$ cat config.mk
export PLATFORM = ihp-sg13g2
export DESIGN_NAME = load_store_unit
export DESIGN_NICKNAME = d
export VERILOG_FILES = /design/src/rtl/load_store_unit_pkg.sv /design/src/rtl/load_store_unit_align.sv /design/src/rtl/load_store_unit.sv
export SDC_FILE = /design/constraint.sdc
export NUM_CORES = 1
export LEC_CHECK = 0
export ABC_AREA = 1
export BUFFER_PORTS_ARGS = -buffer_cell sg13g2_buf_2
export CAP_MARGIN = 20
export CORE_UTILIZATION = 45
export CTS_BUF_LIST = sg13g2_buf_2
export DETAILED_ROUTE_END_ITERATION = 10
export GPL_TIMING_DRIVEN = 0
export PLACE_DENSITY = 0.73
export SYNTH_ARGS = -nofsm -noshare
export SYNTH_HDL_FRONTEND = slang
export SYNTH_HIERARCHICAL = 1
export SYNTH_SLANG_ARGS = --single-unit
$ cat constraint.sdc
create_clock -name clk_i -period 1.8 [get_ports clk_i]
set_input_delay 0.36 -clock clk_i [delete_from_list [all_inputs] [get_ports clk_i]]
set_output_delay 0.36 -clock clk_i [all_outputs]
set_load 0.05 [all_outputs]
$ cat src/rtl/load_store_unit_pkg.sv
`timescale 1ns/1ps
`default_nettype none
// ============================================================================
// Module   : core (package)
// Brief    : Memory opcode / LSU state types and opcode classification helpers.
// Revision : 1.0 - initial release
// ============================================================================
package core;

    typedef enum logic [3:0] {
        MEM_NOP = 4'd0,
        MEM_LB  = 4'd1,
        MEM_LH  = 4'd2,
        MEM_LW  = 4'd3,
        MEM_LBU = 4'd4,
        MEM_LHU = 4'd5,
        MEM_SB  = 4'd6,
        MEM_SH  = 4'd7,
        MEM_SW  = 4'd8
    } mem_op_t;

    typedef enum logic [1:0] {
        LSU_IDLE = 2'd0,
        LSU_REQ  = 2'd1,
        LSU_WAIT = 2'd2
    } lsu_state_t;

    localparam logic [1:0] c_size_byte = 2'd0;
    localparam logic [1:0] c_size_half = 2'd1;
    localparam logic [1:0] c_size_word = 2'd2;

    function automatic logic is_load(input mem_op_t op);
        return (op == MEM_LB) || (op == MEM_LH) || (op == MEM_LW) ||
               (op == MEM_LBU) || (op == MEM_LHU);
    endfunction

    function automatic logic is_store(input mem_op_t op);
        return (op == MEM_SB) || (op == MEM_SH) || (op == MEM_SW);
    endfunction

    // MEM_NOP reports byte size so it can never look misaligned.
    function automatic logic [1:0] op_size(input mem_op_t op);
        case (op)
            MEM_LH, MEM_LHU, MEM_SH: return c_size_half;
            MEM_LW, MEM_SW:          return c_size_word;
            default:                 return c_size_byte;
        endcase
    endfunction

endpackage
`default_nettype wire

$ cat src/rtl/load_store_unit_align.sv
`timescale 1ns/1ps
`default_nettype none
// ============================================================================
// Module   : lsu_align
// Brief    : Combinational byte-enable, store lane shift, load extract and
//            misalignment detection.
// Revision : 1.0 - initial release
// ============================================================================
module lsu_align
    import core::*;
(
    input  mem_op_t     op,
    input  logic [1:0]  offset,
    input  logic [31:0] store_data,
    input  logic [31:0] load_raw,
    output logic [3:0]  be,
    output logic [31:0] store_lane,
    output logic [31:0] load_data,
    output logic        misalign
);

    logic [4:0]  w_shift;
    logic [31:0] w_raw;
    logic [1:0]  w_size;

    always_comb begin
        w_shift    = {offset, 3'b000};
        w_size     = op_size(op);
        w_raw      = load_raw >> w_shift;
        store_lane = store_data << w_shift;

        case (w_size)
            c_size_byte: be = 4'b0001 << offset;
            c_size_half: be = 4'b0011 << offset;
            default:     be = 4'b1111;
        endcase

        case (op)
            MEM_LB:  load_data = {{24{w_raw[7]}}, w_raw[7:0]};
            MEM_LH:  load_data = {{16{w_raw[15]}}, w_raw[15:0]};
            MEM_LBU: load_data = {24'd0, w_raw[7:0]};
            MEM_LHU: load_data = {16'd0, w_raw[15:0]};
            default: load_data = w_raw;
        endcase

        misalign = ((w_size == c_size_half) && offset[0]) ||
                   ((w_size == c_size_word) && (offset != 2'b00));
    end

endmodule
`default_nettype wire

$ cat src/rtl/load_store_unit.sv
`timescale 1ns/1ps
`default_nettype none
// ============================================================================
// Module   : load_store_unit
// Brief    : Execute-to-memory stage driving a req/gnt/rvalid data port with
//            alignment, load extension and timeout-bounded waits.
// Revision : 1.0 - initial release
// ============================================================================
module load_store_unit
    import core::*;
#(
    parameter int TIMEOUT_CYCLES = 16,
    parameter int ADDR_W         = 32
) (
    input  logic              clk_i,
    input  logic              rst_i,
    input  logic              req_valid_i,
    output logic              req_ready_o,
    input  mem_op_t           mem_op_i,
    input  logic [ADDR_W-1:0] addr_i,
    input  logic [31:0]       wdata_i,
    input  logic [4:0]        rd_i,
    output logic              dmem_req_o,
    output logic              dmem_we_o,
    output logic [3:0]        dmem_be_o,
    output logic [ADDR_W-1:0] dmem_addr_o,
    output logic [31:0]       dmem_wdata_o,
    input  logic              dmem_gnt_i,
    input  logic              dmem_rvalid_i,
    input  logic [31:0]       dmem_rdata_i,
    output logic              wb_valid_o,
    output logic [4:0]        wb_rd_o,
    output logic [31:0]       wb_data_o,
    output logic              stall_o,
    output logic              misalign_o,
    output logic              bus_err_o
);

    localparam int               c_cnt_w   = (TIMEOUT_CYCLES > 2) ? $clog2(TIMEOUT_CYCLES) : 1;
    localparam logic [c_cnt_w-1:0] c_cnt_last = c_cnt_w'(TIMEOUT_CYCLES - 1);

    lsu_state_t          r_state;
    logic [c_cnt_w-1:0]  r_cnt;
    mem_op_t             r_op;
    logic [ADDR_W-1:0]   r_addr;
    logic [31:0]         r_wdata;
    logic [4:0]          r_rd;
    logic                r_wb_valid;
    logic [4:0]          r_wb_rd;
    logic [31:0]         r_wb_data;
    logic                r_misalign;
    logic                r_bus_err;

    logic                w_idle;
    logic                w_req;
    logic                w_accept;
    mem_op_t             w_op;
    logic [1:0]          w_off;
    logic [31:0]         w_sdata;
    logic [3:0]          w_be;
    logic [31:0]         w_lane;
    logic [31:0]         w_load_data;
    logic                w_misalign;

    assign w_idle   = (r_state == LSU_IDLE);
    assign w_req    = (r_state == LSU_REQ);
    assign w_accept = req_valid_i && w_idle && (mem_op_i != MEM_NOP);

    // In IDLE the aligner inspects the incoming request for the misalign
    // check; otherwise it works on the latched transaction.
    assign w_op    = w_idle ? mem_op_i     : r_op;
    assign w_off   = w_idle ? addr_i[1:0]  : r_addr[1:0];
    assign w_sdata = w_idle ? wdata_i      : r_wdata;

    lsu_align u_align (
        .op         (w_op),
        .offset     (w_off),
        .store_data (w_sdata),
        .load_raw   (dmem_rdata_i),
        .be         (w_be),
        .store_lane (w_lane),
        .load_data  (w_load_data),
        .misalign   (w_misalign)
    );

    always_ff @(posedge clk_i) begin
        if (rst_i) begin
            r_state    <= LSU_IDLE;
            r_cnt      <= '0;
            r_op       <= MEM_NOP;
            r_addr     <= '0;
            r_wdata    <= '0;
            r_rd       <= '0;
            r_wb_valid <= 1'b0;
            r_wb_rd    <= '0;
            r_wb_data  <= '0;
            r_misalign <= 1'b0;
            r_bus_err  <= 1'b0;
        end else begin
            r_wb_valid <= 1'b0;
            r_misalign <= 1'b0;
            r_bus_err  <= 1'b0;
            case (r_state)
                LSU_IDLE: begin
                    if (w_accept) begin
                        if (w_misalign) begin
                            r_misalign <= 1'b1;
                        end else begin
                            r_op    <= mem_op_i;
                            r_addr  <= addr_i;
                            r_wdata <= wdata_i;
                            r_rd    <= rd_i;
                            r_cnt   <= '0;
                            r_state <= LSU_REQ;
                        end
                    end
                end
                LSU_REQ: begin
                    // A same-cycle rvalid is ignored: data can only follow gnt.
                    if (dmem_gnt_i) begin
                        r_cnt   <= '0;
                        r_state <= is_store(r_op) ? LSU_IDLE : LSU_WAIT;
                    end else if (r_cnt == c_cnt_last) begin
                        r_bus_err <= 1'b1;
                        r_state   <= LSU_IDLE;
                    end else begin
                        r_cnt <= r_cnt + 1'b1;
                    end
                end
                LSU_WAIT: begin
                    if (dmem_rvalid_i) begin
                        r_wb_valid <= 1'b1;
                        r_wb_rd    <= r_rd;
                        r_wb_data  <= w_load_data;
                        r_state    <= LSU_IDLE;
                    end else if (r_cnt == c_cnt_last) begin
                        r_bus_err <= 1'b1;
                        r_state   <= LSU_IDLE;
                    end else begin
                        r_cnt <= r_cnt + 1'b1;
                    end
                end
                default: r_state <= LSU_IDLE;
            endcase
        end
    end

    assign req_ready_o  = w_idle;
    assign stall_o      = !w_idle;
    assign dmem_req_o   = w_req;
    assign dmem_we_o    = w_req && is_store(r_op);
    assign dmem_be_o    = w_req ? w_be : 4'b0000;
    assign dmem_addr_o  = w_req ? {r_addr[ADDR_W-1:2], 2'b00} : '0;
    assign dmem_wdata_o = w_req ? w_lane : 32'd0;
    assign wb_valid_o   = r_wb_valid;
    assign wb_rd_o      = r_wb_rd;
    assign wb_data_o    = r_wb_data;
    assign misalign_o   = r_misalign;
    assign bus_err_o    = r_bus_err;

endmodule
`default_nettype wire

==> results.yml <==
flow_run:
  drv_cap: 0
floorplan:
  die_h_um: 206
  die_x_um: 206
  taps: 0
  ios: 222
  core_area_mm2: 0.0284
  dieArea_mm2: 0.0425
  start_util_pct: 46.4
  rows: 44
finish:
  syn_to_final_growth_pct: 60.3
  final_common_cell: "buf_2"
  nets: 1670
  instances_no_fill: 1567
  drive_gt1_share_pct: 38.3
  mostFrequentLayoutCells: "buf_2, o21ai_1, inv_1"
  design_area_mm2: 0.0212
  num_antenna_cells: 0
  num-fill-cells: 1274
  final_util_pct: 74.4
sta:
  whs_ns: 0.123
  fin_skew_ns: 0.0245
  fin_ws_ns: -0.559
  fin_setup_tns_ns: -53.29
  setup_viol: 162
  post-route-period-util_pct: 131
  maxSlewViolCount: 0
  period_needed_ns: 2.36
  fmax_mhz: 424
  rsz0062_at_grt: "yes"
  hold_violations: 0
  tightest_slew_ns: 0.306
  relSlewSlack_pct: 87.8
  fanout_violations: 1
worst_setup_path:
  reg2reg_depth: 26
  start_kind: "flop"
  cp_num_buf_inv: 6
  crit_chain: "nor2_2 > buf_8 > buf_16 > buf_16 > buf_16 > o21ai_1 > inv_1 > nand2_2 > o21ai_1 > nor2_2 > o21ai_1 > nor2b_2 > buf_8"
  critPathTopFamily: "buffers and inverters"
  cp_max_fo: 5
  crit_slowest_cell: "o21ai_1"
  arrival_ns: 2.00
  path_depth: 13
  max_stage_delay_ns: 0.22
  endpoint_kind: "primary output"
  reg2reg_to: "wb_data_o[12]"
  path_class: "flop to primary output"
  r2r_start: "r_state[1]"
  crit_required_ns: 1.44
  reg2reg_slack_ns: -0.55
power:
  pwr_density_cell_mw_per_mm2: 685
  p_switching_mw: 5.20
  seq_power_share_pct: 31.3
  clkPwrFrac_pct: 8.9
  swShare_pct: 35.9
  peakVddDrop_v: 0.0120
  power.leakage_nw: 657
  total_power_mw: 14.5
  combPwrFrac_pct: 59.8
  power.internal_mw: 9.28
synth:
  avgSynthCellArea_um2: 13.3
  ys.flop_type: "dfrbpq_1"
  synth_top_area_share_pct: 44.2
  yosys_warnings: 4
  synth.distinct_cells: 28
  syn-cell-area_mm2: 0.0132
  yosys-top-cells-area: "dfrbpq_1, o21ai_1, a21oi_1, nand2_1, inv_1"
  ys_ff_latch: 119
  yosysTopAreaCell: "dfrbpq_1"
  syn_inst: 990
  ys_seq_area_share_pct: 44.2
drt:
  num_vias: 8949
  ant_nets: 0
  drc_errors: 0
  viasPerCell: 5.71
  wl_per_cell_um: 27.7
  first_iter_violations: 613
  drtPass1Iterations: 5
  finalWirelength_mm: 43.4
placed_design:
  io_buffers: 218
  pre_cts_ws_ns: -1.24
  placed_cells: 1400
  gp_congestion: 0.551
  dpl-instance-area_mm2: 0.0167
  dp_hpwl_mm: 30.8
min_path:
  whs_endpoint: "r_state[1]"
  hold_path_class: "input pin to flop"
  min-delay-start: "rst_i"
  hold_depth: 2
cts:
  cts_tree: "built"
  root_buffer: "buf_2"
  h-tree-depth: 5
  hold_buffers: 0
  cts_sinks: 119
  clk_latency_ns: 0.43
  numCtsBuffers: 49
  clockBufferDepth: 3
  clk_pin_slew_ns: 0.05
global_route:
  track_usage_pct: 12.3
  grt_pass1_wl_mm: 58.8
  antenna_found_initial: 0
  grt_overflow: 0
  grt_max_degree: 17
  grt_pass1_vias: 8258
run_status:
  status: "finished, violations left"
  violations: "max-fanout violations, negative setup slack"
==> registers in the layout (all words and copies together) (netlist names) <==
signal      cells
r_addr         32
wb_rd_o         5
r_wdata        32
bus_err_o       1
r_state         2
misalign_o      1
wb_data_o      32
r_op            4
r_cnt           4
r_rd            5
wb_valid_o      1
==> how the worst max path moves through the flow <==
stage | start | end | slack [ns]
6_report | r_state[1] | dmem_be_o[1] | -0.56
5_1_grt | r_state[1] | dmem_be_o[1] | -0.70
4_1_cts | r_state[1] | dmem_wdata_o[25] | -0.57
3_5_place_dp | r_state[0] | r_wdata[7] | -1.24
3_3_place_gp | r_state[0] | dmem_wdata_o[16] | -0.38
2_1_floorplan | r_state[0] | dmem_wdata_o[24] | 0.02
==> synthesized netlist by cell type, types with 7 or more instances <==
cell,count
buf_8,14
o21ai_1,163
nand3_1,14
buf_4,7
nand2_1,123
nor2b_1,38
dfrbpq_1,119
a21oi_1,142
inv_1,148
nor2_2,8
buf_2,26
nand2_2,15
a22oi_1,23
nor2_1,74
nand2b_1,9
nand4_1,18
buf_1,29
==> logic make-up after synthesis <==
| family | after synthesis | synth area share [%] |
|---|---|---|
| xor gates and xnor gates | 1 | 0.110 |
| DFF | 119 | 44.2 |
| other | 2 | 0.110 |
| AOI/OAI and AO/OA | 328 | 22.9 |
| and+or+nand+nor | 310 | 19.3 |
| buffers and inverters | 230 | 13.5 |
==> metal layers <==
metal   part of all wire [%]  vias to the layer above  routed length, um  GRT usage (%)
Metal3                    41                      508              17700           18.8
Metal4                   8.2                       15               3540          0.564
Metal5                  0.24                        -                106              0
Metal1                     -                     4323                  -              -
Metal2                    51                     4103              22000           31.2
==> power by group through the flow <==
stage | clock (mW) | sequential [mW] | combinational (mW)
4_1_cts | 1.27 | 4.53 | 6.98
3_3_place_gp | 0 | 4.58 | 4.90
6_report | 1.28 | 4.54 | 8.67
3_5_place_dp | 0 | 4.59 | 5.24
2_1_floorplan | 0 | 4.66 | 3.57
5_1_grt | 1.43 | 4.56 | 9.12
==> final cells by class <==
| cell class | instances | area, um^2 | share of cell area, % |
|---|---|---|---|
| plain buffers | 75 | 1400 | 6.63 |
| clock buffers | 49 | 445 | 2.10 |
| clock inverters | 9 | 49.0 | 0.232 |
| inverters | 153 | 914 | 4.32 |
| multi-input cells | 639 | 6190 | 29.3 |
| flip-flops and latches | 119 | 5830 | 27.6 |
| tie cells | 121 | 878 | 4.15 |
| repair buffers | 402 | 5440 | 25.7 |
==> repair_timing <==
action | in CTS | in global routing
resized for setup | 278 | 196
setup buffers | 51 | 86
gates cloned | 0 | 0
pin swaps | 18 | 33
endpoints found under the setup margin | 177 | 176
Note: power is estimated with default switching activity, not from simulation.
